<file path="config.mk">
export PLATFORM = ihp-sg13g2
export DESIGN_NAME = uart_lcd_text_ctrl_flat
export DESIGN_NICKNAME = d
export VERILOG_FILES = /design/src/rtl/uart_lcd_text_ctrl_if.sv /design/src/rtl/uart_lcd_text_ctrl.sv /design/src/flat_wrapper.sv
export SDC_FILE = /design/constraint.sdc
export NUM_CORES = 1
export LEC_CHECK = 0
export BUFFER_PORTS_ARGS = -buffer_cell sg13g2_buf_1
export CAP_MARGIN = 20
export CORE_UTILIZATION = 55
export DETAILED_ROUTE_END_ITERATION = 16
export HOLD_SLACK_MARGIN = 0.08
export PLACE_DENSITY = 0.74
export SYNTH_ARGS = -nofsm -noshare
export SYNTH_HDL_FRONTEND = slang
export SYNTH_SLANG_ARGS = --single-unit
</file>
<file path="constraint.sdc">
create_clock -name clk_50MHz -period 1.5 [get_ports clk_50MHz]
set_input_delay 0 -clock clk_50MHz [delete_from_list [all_inputs] [get_ports clk_50MHz]]
set_output_delay 0 -clock clk_50MHz [all_outputs]
set_load 0.01 [all_outputs]
</file>
<file path="src/rtl/uart_lcd_text_ctrl_if.sv">
// rtl/uart_lcd_text_ctrl_if.sv - byte handshake between the UART RX FIFO and the LCD text controller
interface uart_lcd_text_ctrl_if;
  logic [7:0] in_data;
  logic       in_valid;
  logic       in_ready;

  modport master (output in_data, output in_valid, input in_ready);
  modport slave  (input in_data, input in_valid, output in_ready);
endinterface

</file>
<file path="src/rtl/uart_lcd_text_ctrl.sv">
// rtl/uart_lcd_text_ctrl.sv - terminal-style HD44780 text controller fed from the UART RX FIFO
module uart_lcd_text_ctrl #(
  parameter int COLS        = 16,
  parameter int ROWS        = 2,
  parameter int POWERUP_CYC = 1_000_000,
  parameter int EN_CYC      = 25,
  parameter int CMD_CYC     = 2_500,
  parameter int CLR_CYC     = 100_000,
  localparam int RW         = (ROWS > 2) ? 2 : 1,
  localparam int CW         = $clog2(COLS + 1)
) (
  input  logic                  clk_50MHz,
  input  logic                  reset,
  uart_lcd_text_ctrl_if.slave   in_if,
  output logic [7:0]            data_lcd,
  output logic                  rs,
  output logic                  rw,
  output logic                  enable,
  output logic                  busy,
  output logic [RW-1:0]         cursor_row,
  output logic [CW-1:0]         cursor_col
);

  typedef enum logic [2:0] {
    S_PWRUP, S_INIT, S_IDLE, S_DECODE, S_SETUP, S_PULSE, S_HOLD
  } state_t;

  state_t        state_q, state_d;
  logic [31:0]   cnt_q, cnt_d;
  logic [7:0]    byte_q, byte_d;
  logic          op_rs_q, op_rs_d;
  logic [7:0]    op_data_q, op_data_d;
  logic          pend_q, pend_d;
  logic [7:0]    pend_data_q, pend_data_d;
  logic [2:0]    init_idx_q, init_idx_d;
  logic [RW-1:0] row_q, row_d;
  logic [CW-1:0] col_q, col_d;
  logic [7:0]    data_lcd_q, data_lcd_d;
  logic          rs_q, rs_d;
  logic          enable_q, enable_d;
  logic          in_ready_q, in_ready_d;
  logic          busy_q, busy_d;

  logic          hs;
  logic [31:0]   hold_last;
  logic [RW-1:0] nr;

  function automatic logic [7:0] set_addr(input logic [RW-1:0] r, input logic [CW-1:0] c);
    logic [7:0] base;
    case (int'(r))
      1:       base = 8'h40;
      2:       base = 8'(COLS);
      3:       base = 8'(64 + COLS);
      default: base = 8'h00;
    endcase
    return 8'h80 | (base + 8'(c));
  endfunction

  function automatic logic [RW-1:0] next_row(input logic [RW-1:0] r);
    if (ROWS == 1 || int'(r) == ROWS - 1) return '0;
    return r + RW'(1);
  endfunction

  assign hs        = in_if.in_valid && in_ready_q;
  assign hold_last = (op_data_q == 8'h01 && !op_rs_q) ? 32'(CLR_CYC - 1) : 32'(CMD_CYC - 1);

  always_comb begin
    state_d     = state_q;
    cnt_d       = cnt_q;
    byte_d      = byte_q;
    op_rs_d     = op_rs_q;
    op_data_d   = op_data_q;
    pend_d      = pend_q;
    pend_data_d = pend_data_q;
    init_idx_d  = init_idx_q;
    row_d       = row_q;
    col_d       = col_q;
    nr          = next_row(row_q);

    case (state_q)
      S_PWRUP: begin
        if (cnt_q == 32'(POWERUP_CYC - 1)) begin
          cnt_d   = '0;
          state_d = S_INIT;
        end else begin
          cnt_d = cnt_q + 32'd1;
        end
      end
      S_INIT: begin
        op_rs_d = 1'b0;
        case (init_idx_q)
          3'd0:    op_data_d = 8'h38;
          3'd1:    op_data_d = 8'h0C;
          3'd2:    op_data_d = 8'h01;
          default: op_data_d = 8'h06;
        endcase
        init_idx_d = init_idx_q + 3'd1;
        state_d    = S_SETUP;
      end
      S_IDLE: begin
        if (hs) begin
          byte_d  = in_if.in_data;
          state_d = S_DECODE;
        end
      end
      S_DECODE: begin
        state_d = S_IDLE;
        op_rs_d = 1'b0;
        if (byte_q >= 8'h20 && byte_q <= 8'h7E) begin
          op_rs_d   = 1'b1;
          op_data_d = byte_q;
          state_d   = S_SETUP;
          // Wrap queues a set-address so the LCD's own address counter follows the cursor.
          if (col_q + CW'(1) == CW'(COLS)) begin
            col_d       = '0;
            row_d       = nr;
            pend_d      = 1'b1;
            pend_data_d = set_addr(nr, '0);
          end else begin
            col_d = col_q + CW'(1);
          end
        end else begin
          case (byte_q)
            8'h0D: begin
              col_d     = '0;
              op_data_d = set_addr(row_q, '0);
              state_d   = S_SETUP;
            end
            8'h0A: begin
              row_d     = nr;
              col_d     = '0;
              op_data_d = set_addr(nr, '0);
              state_d   = S_SETUP;
            end
            8'h08: begin
              if (col_q != '0) begin
                col_d     = col_q - CW'(1);
                op_data_d = set_addr(row_q, col_q - CW'(1));
                state_d   = S_SETUP;
              end
            end
            8'h0C: begin
              row_d     = '0;
              col_d     = '0;
              op_data_d = 8'h01;
              state_d   = S_SETUP;
            end
            default: state_d = S_IDLE;
          endcase
        end
      end
      S_SETUP: begin
        cnt_d   = '0;
        state_d = S_PULSE;
      end
      S_PULSE: begin
        if (cnt_q == 32'(EN_CYC - 1)) begin
          cnt_d   = '0;
          state_d = S_HOLD;
        end else begin
          cnt_d = cnt_q + 32'd1;
        end
      end
      S_HOLD: begin
        if (cnt_q == hold_last) begin
          cnt_d = '0;
          if (init_idx_q != 3'd4) begin
            state_d = S_INIT;
          end else if (pend_q) begin
            op_rs_d   = 1'b0;
            op_data_d = pend_data_q;
            pend_d    = 1'b0;
            state_d   = S_SETUP;
          end else begin
            state_d = S_IDLE;
          end
        end else begin
          cnt_d = cnt_q + 32'd1;
        end
      end
      default: state_d = S_PWRUP;
    endcase

    // Pin outputs are registered one cycle behind the state they reflect.
    in_ready_d = (state_q == S_IDLE) && !hs;
    busy_d     = !in_ready_d;
    enable_d   = (state_q == S_PULSE);
    data_lcd_d = (state_q == S_SETUP) ? op_data_q : data_lcd_q;
    rs_d       = (state_q == S_SETUP) ? op_rs_q : rs_q;
  end

  always_ff @(posedge clk_50MHz or negedge reset) begin
    if (!reset) begin
      state_q     <= S_PWRUP;
      cnt_q       <= '0;
      byte_q      <= '0;
      op_rs_q     <= 1'b0;
      op_data_q   <= '0;
      pend_q      <= 1'b0;
      pend_data_q <= '0;
      init_idx_q  <= '0;
      row_q       <= '0;
      col_q       <= '0;
      data_lcd_q  <= '0;
      rs_q        <= 1'b0;
      enable_q    <= 1'b0;
      in_ready_q  <= 1'b0;
      busy_q      <= 1'b1;
    end else begin
      state_q     <= state_d;
      cnt_q       <= cnt_d;
      byte_q      <= byte_d;
      op_rs_q     <= op_rs_d;
      op_data_q   <= op_data_d;
      pend_q      <= pend_d;
      pend_data_q <= pend_data_d;
      init_idx_q  <= init_idx_d;
      row_q       <= row_d;
      col_q       <= col_d;
      data_lcd_q  <= data_lcd_d;
      rs_q        <= rs_d;
      enable_q    <= enable_d;
      in_ready_q  <= in_ready_d;
      busy_q      <= busy_d;
    end
  end

  assign in_if.in_ready = in_ready_q;
  assign data_lcd       = data_lcd_q;
  assign rs             = rs_q;
  assign rw             = 1'b0;
  assign enable         = enable_q;
  assign busy           = busy_q;
  assign cursor_row     = row_q;
  assign cursor_col     = col_q;

endmodule
</file>
<file path="src/flat_wrapper.sv">
// flat-port wrapper written by rule: the top's interface ports become plain ports
module uart_lcd_text_ctrl_flat 
#(
  parameter int COLS        = 16,
  parameter int ROWS        = 2,
  parameter int POWERUP_CYC = 1_000_000,
  parameter int EN_CYC      = 25,
  parameter int CMD_CYC     = 2_500,
  parameter int CLR_CYC     = 100_000,
  localparam int RW         = (ROWS > 2) ? 2 : 1,
  localparam int CW         = $clog2(COLS + 1)
)
  (clk_50MHz, reset, data_lcd, rs, rw, enable, busy, cursor_row, cursor_col, in_if_in_data, in_if_in_valid, in_if_in_ready);
  uart_lcd_text_ctrl_if in_if_i ();
  input  logic clk_50MHz;
  input  logic reset;
  output logic [7:0] data_lcd;
  output logic rs;
  output logic rw;
  output logic enable;
  output logic busy;
  output logic [RW-1:0] cursor_row;
  output logic [CW-1:0] cursor_col;
  input wire logic [$bits(in_if_i.in_data)-1:0] in_if_in_data;
  input wire logic [$bits(in_if_i.in_valid)-1:0] in_if_in_valid;
  output wire logic [$bits(in_if_i.in_ready)-1:0] in_if_in_ready;
  assign in_if_i.in_data = in_if_in_data;
  assign in_if_i.in_valid = in_if_in_valid;
  assign in_if_in_ready = in_if_i.in_ready;
  uart_lcd_text_ctrl #(.COLS(COLS), .ROWS(ROWS), .POWERUP_CYC(POWERUP_CYC), .EN_CYC(EN_CYC), .CMD_CYC(CMD_CYC), .CLR_CYC(CLR_CYC)) u_core (.clk_50MHz(clk_50MHz), .reset(reset), .in_if(in_if_i), .data_lcd(data_lcd), .rs(rs), .rw(rw), .enable(enable), .busy(busy), .cursor_row(cursor_row), .cursor_col(cursor_col));
endmodule
</file>
==> metrics.md <==
| Metric | Value |
|---|---|
| Total number of H-tree levels | 4 |
| Clock skew after layout | 0.0115 ns |
| Port Buffer Count | 28 |
| HPWL after detailed placement | between 10 and 15 mm |
| Final setup violating endpoints | 0 |
| Worst path slowest cell | or4_1 |
| Pin slew with the least headroom to its limit | 0.300 ns |
| Clock-pin slew on the worst setup and hold paths | about 0.030 ns |
| Antenna violations before repair | 0 |
| Final period utilization | a little over nine tenths |
| IO Count | 30 |
| Number of CTS-inserted buffers | 17 |
| XOR/XNOR share of the synthesized area | ~4.5% |
| Post-synthesis instance area | 0.00803 mm^2 |
| Number of global-route vias before repair | about 3900 |
| Synthesized-area fraction occupied by and/or/nand/nor cells | between 20% and 30% |
| Power share of the clock group | between 30% and 40% |
| Part of the power in registers | between 60% and 70% |
| Number of max-slew violations in the final report | 0 |
| Number of tapcells | 0 |
| Sw frac | between 10 and 15% |
| Category of the most critical setup path | reg -> reg |
| Areal power density over the cells | around 450 mW/mm^2 |
| Seq cells post-synth | 76 |
| Complex-gate fraction of the synthesized area | 10.3% |
| Initial Utilization | 56.9% |
| Total congestion overflow after global routing | 0 |
| Leakage power figure | 360 nW |
| Crit-path leading delay family | simple AND/OR/NAND/NOR gates |
| Vias per cell | approximately 6.5 |
| Number of detailed-routing iterations run before antenna repair | 4 |
| Max Fclk | 692 MHz |
| Slew Limit Headroom | about nine tenths |
| Sum of negative setup slack | 0 ns |
| Clock latency reported for the late side of the worst-skew pair | roughly 0.34 ns |
| Tightest Hold Check Type | in -> reg |
| GR Util All Layers | 8.63% |
| Crit end category | flip-flop |
| Pins over their fanout limit | 1 |
| Critical Path, Cell by Cell | nor4_2, nand4_1, buf_2, or4_1, nor3_2, o21ai_1, buf_4, mux2_1 |
| Largest stage delay, worst path | around 0.24 ns |
| Number of warning messages in the yosys log | 1 |
| Fill cell instance count of the final layout | about 700 |
| VDD IR max | ~8 mV |
| Clock tree from TritonCTS | done |
| DR vias | slightly below 4000 |
| # DRC | 0 |
| Number of rows created at floorplan | 31 |
| Status | finished, violations left |
| Number of nets still failing antenna checks after routing | 0 |
| Crit-path max FO | 8 |
| Final count of hold timing violations | 0 |
| Final #Nets | 610 |
| Max Cap Violations | 0 |
| Combinational group share of total power | between 1 and 1.5% |
| Die height | about 160 um |
| Fraction of final layout cells with drive strength greater than 1 | 8.15% |
| Total routed wirelength | 14.8 mm |
| Net count after synthesis | 519 |
| Combined buffer and inverter count along the critical path | 2 |
| Count of antenna diodes in the layout | 0 |
| Syn-to-layout area delta | 13.9% |
| Maximum number of pins on one net before global-route repair | 17 |
| Unrepaired setup endpoints after global routing | true |
| Count of mapped cells out of synthesis | slightly above 500 |
| Iteration-0 DRC count of the detailed router | roughly 270 |
| Final period demand of the worst path | ~1.4 ns |
| Core area | 0.0141 mm^2 |
| Internal power | between 3 and 4 mW |
| Violations in the final reports | max-fanout violations |
| Dominant combinational cell family by area after synthesis | simple AND/OR/NAND/NOR gates |
| Cell at the root of the clock tree | buf_4 |
| Proportion of synthesized chip area in sequential cells | 46.4% |
| Average instance area after synthesis | 15.8 um^2 |
| Global-route wire length before repair | ~24 mm |
| Detailed-route wire length per cell | 24.7 um |
| Multiplexer share of the synthesized area | ~5.9% |
| NetSw | approximately 0.58 mW |
| Critical Path Source Type | flip-flop |
| Distinct cells, synth | 32 |
| CP Data Required Time | between 1.5 and 2 ns |
| Total power | roughly 4.1 mW |
| Crit path arrival time | 1.66 ns |
| Clock buffer depth | 2 |
| Die width | 156 um |
| Full die area | between 0.02 and 0.025 mm^2 |
| Clock sinks | 76 |
| Final estimated routing congestion in global placement | 0.479 |
-- cells by family after synthesis --
kind of cell,after synthesis
buf+inv,62
flops,76
simple gates,237
mux,26
other cells,1
xor+xnor,25
compound gates,81
-- synthesized netlist by cell type (all sizes together) --
cell type	instances	area, um^2
a21o	9	114
a21oi	19	183
a221oi	6	87.1
a22oi	11	119
and2	14	127
and3	8	102
and4	6	87.1
buf	44	392
dfrbpq	76	3720
inv	18	98.0
mux2	26	472
nand2	50	363
nand2b	15	136
nand3	20	181
nand4	12	131
nor2	49	356
nor2b	10	90.7
nor3	31	296
nor4	10	142
o21ai	36	327
or2	7	63.5
or3	2	25.4
or4	3	43.5
tielo	1	7.26
xnor2	11	160
xor2	14	203
-- power by group through the flow --
stage | Clock (mW) | Combinational [mW] | Sequential (mW)
after detailed placement | 0 | 0.0398 | 2.71
after global placement | 0 | 0.0383 | 2.71
after CTS | 1.38 | 0.0556 | 2.68
final | 1.36 | 0.0550 | 2.68
after global routing | 1.48 | 0.0614 | 2.68
after floorplan | 0 | 0.00104 | 2.71
-- final timing paths --
path,start,slack [ns],end,cells after the start
worst min register to register,u_core.pend_data_q[7],0.29,u_core.pend_data_q[7],1
worst min-delay path,in_if_in_data[4],0.21,u_core.byte_q[4],3
worst max-delay path,u_core.cnt_q[30],0.05,u_core.op_data_q[2],8
worst max register to register,u_core.cnt_q[30],0.05,u_core.op_data_q[2],8
max in group asynchronous,reset,0.72,u_core.cursor_col[4],4
min in group asynchronous,reset,0.40,u_core.cnt_q[4],3
-- layout by cell type, fill, tap and decap left out --
master and count:
buf_1 91, dfrbpq_1 73, nor2_1 49, nand2_1 48, o21ai_1 36, nor3_1 27, mux2_1 26, inv_1 22
nand3_1 20, buf_8 18, a21oi_1 17, nand2b_1 15, and2_1 14, xor2_1 14, dlygate4sd3_1 13, nand4_1 12
xnor2_1 11, a22oi_1 11, a21o_1 9, nor2b_1 8, and3_1 7, or2_1 7, buf_2 7, and4_1 6
nor4_2 6, a221oi_1 6, nor3_2 4, nor4_1 4, buf_4 4, or4_1 3, dfrbpq_2 3, nor2b_2 2
a21oi_2 2, nand2_2 2, or3_1 2, and3_2 1, tielo 1
-- flip-flops by register name, summed over array words and instances, names as in the netlist --
register / cells
u_core.busy: 1
u_core.rs: 1
u_core.byte_q: 8
u_core.data_lcd: 8
u_core.op_data_q: 8
u_core.pend_data_q: 2
u_core.cnt_q: 32
u_core.pend_q: 1
u_core.state_q: 3
u_core.cursor_row: 1
u_core.init_idx_q: 3
u_core.cursor_col: 5
u_core.enable: 1
u_core.in_if.in_ready: 1
u_core.op_rs_q: 1
-- metal layers --
metal	GRT usage [%]	wire length (um)	vias up
Metal5	0.0739	12	-
Metal1	-	-	1992
Metal4	0.207	546	2
Metal3	14.0	6690	123
Metal2	21.0	7590	1788
-- cell type report --
cell class                      count  area (um^2)  share of cell area, %
Sequential cell                    76         3730                   40.8
Timing Repair Buffer              116         1030                   11.2
Inverter                           18         98.0                   1.07
Clock inverter                      4         21.8                  0.238
Tie cell                            1         7.26                 0.0794
Multi-Input combinational cell    369         3870                   42.3
Clock buffer                       17          392                   4.29
-- stage by stage --
stage / area, um^2 / setup slack [ns] / cells / util [%] / hold slack [ns]
after floorplan: 8030 / 0.126 / 508 / - / 0.0956
after detailed placement: 8360 / 0.0338 / 556 / 59.2 / 0.159
after global routing: 9140 / -0.0317 / 601 / 64.8 / 0.214
after global placement: 8360 / 0.0272 / 556 / 59.2 / 0.155
after CTS: 8990 / 0.0182 / 590 / 63.7 / 0.208
final: 9140 / 0.0547 / 601 / 64.8 / 0.215
-- timing repair --
item,4_1_cts,5_1_grt
hold buffers,13,0
setup endpoints to repair,0,28
resized for setup,0,13
endpoints found under the hold margin,14,0
setup buffers,0,11
-- tightest hold or removal path, cell delays in order --
cell	delay, ns
dlygate4sd3_1	0.34
buf_1	0.07
mux2_1	0.08
Power figures use the tool's default switching activity.
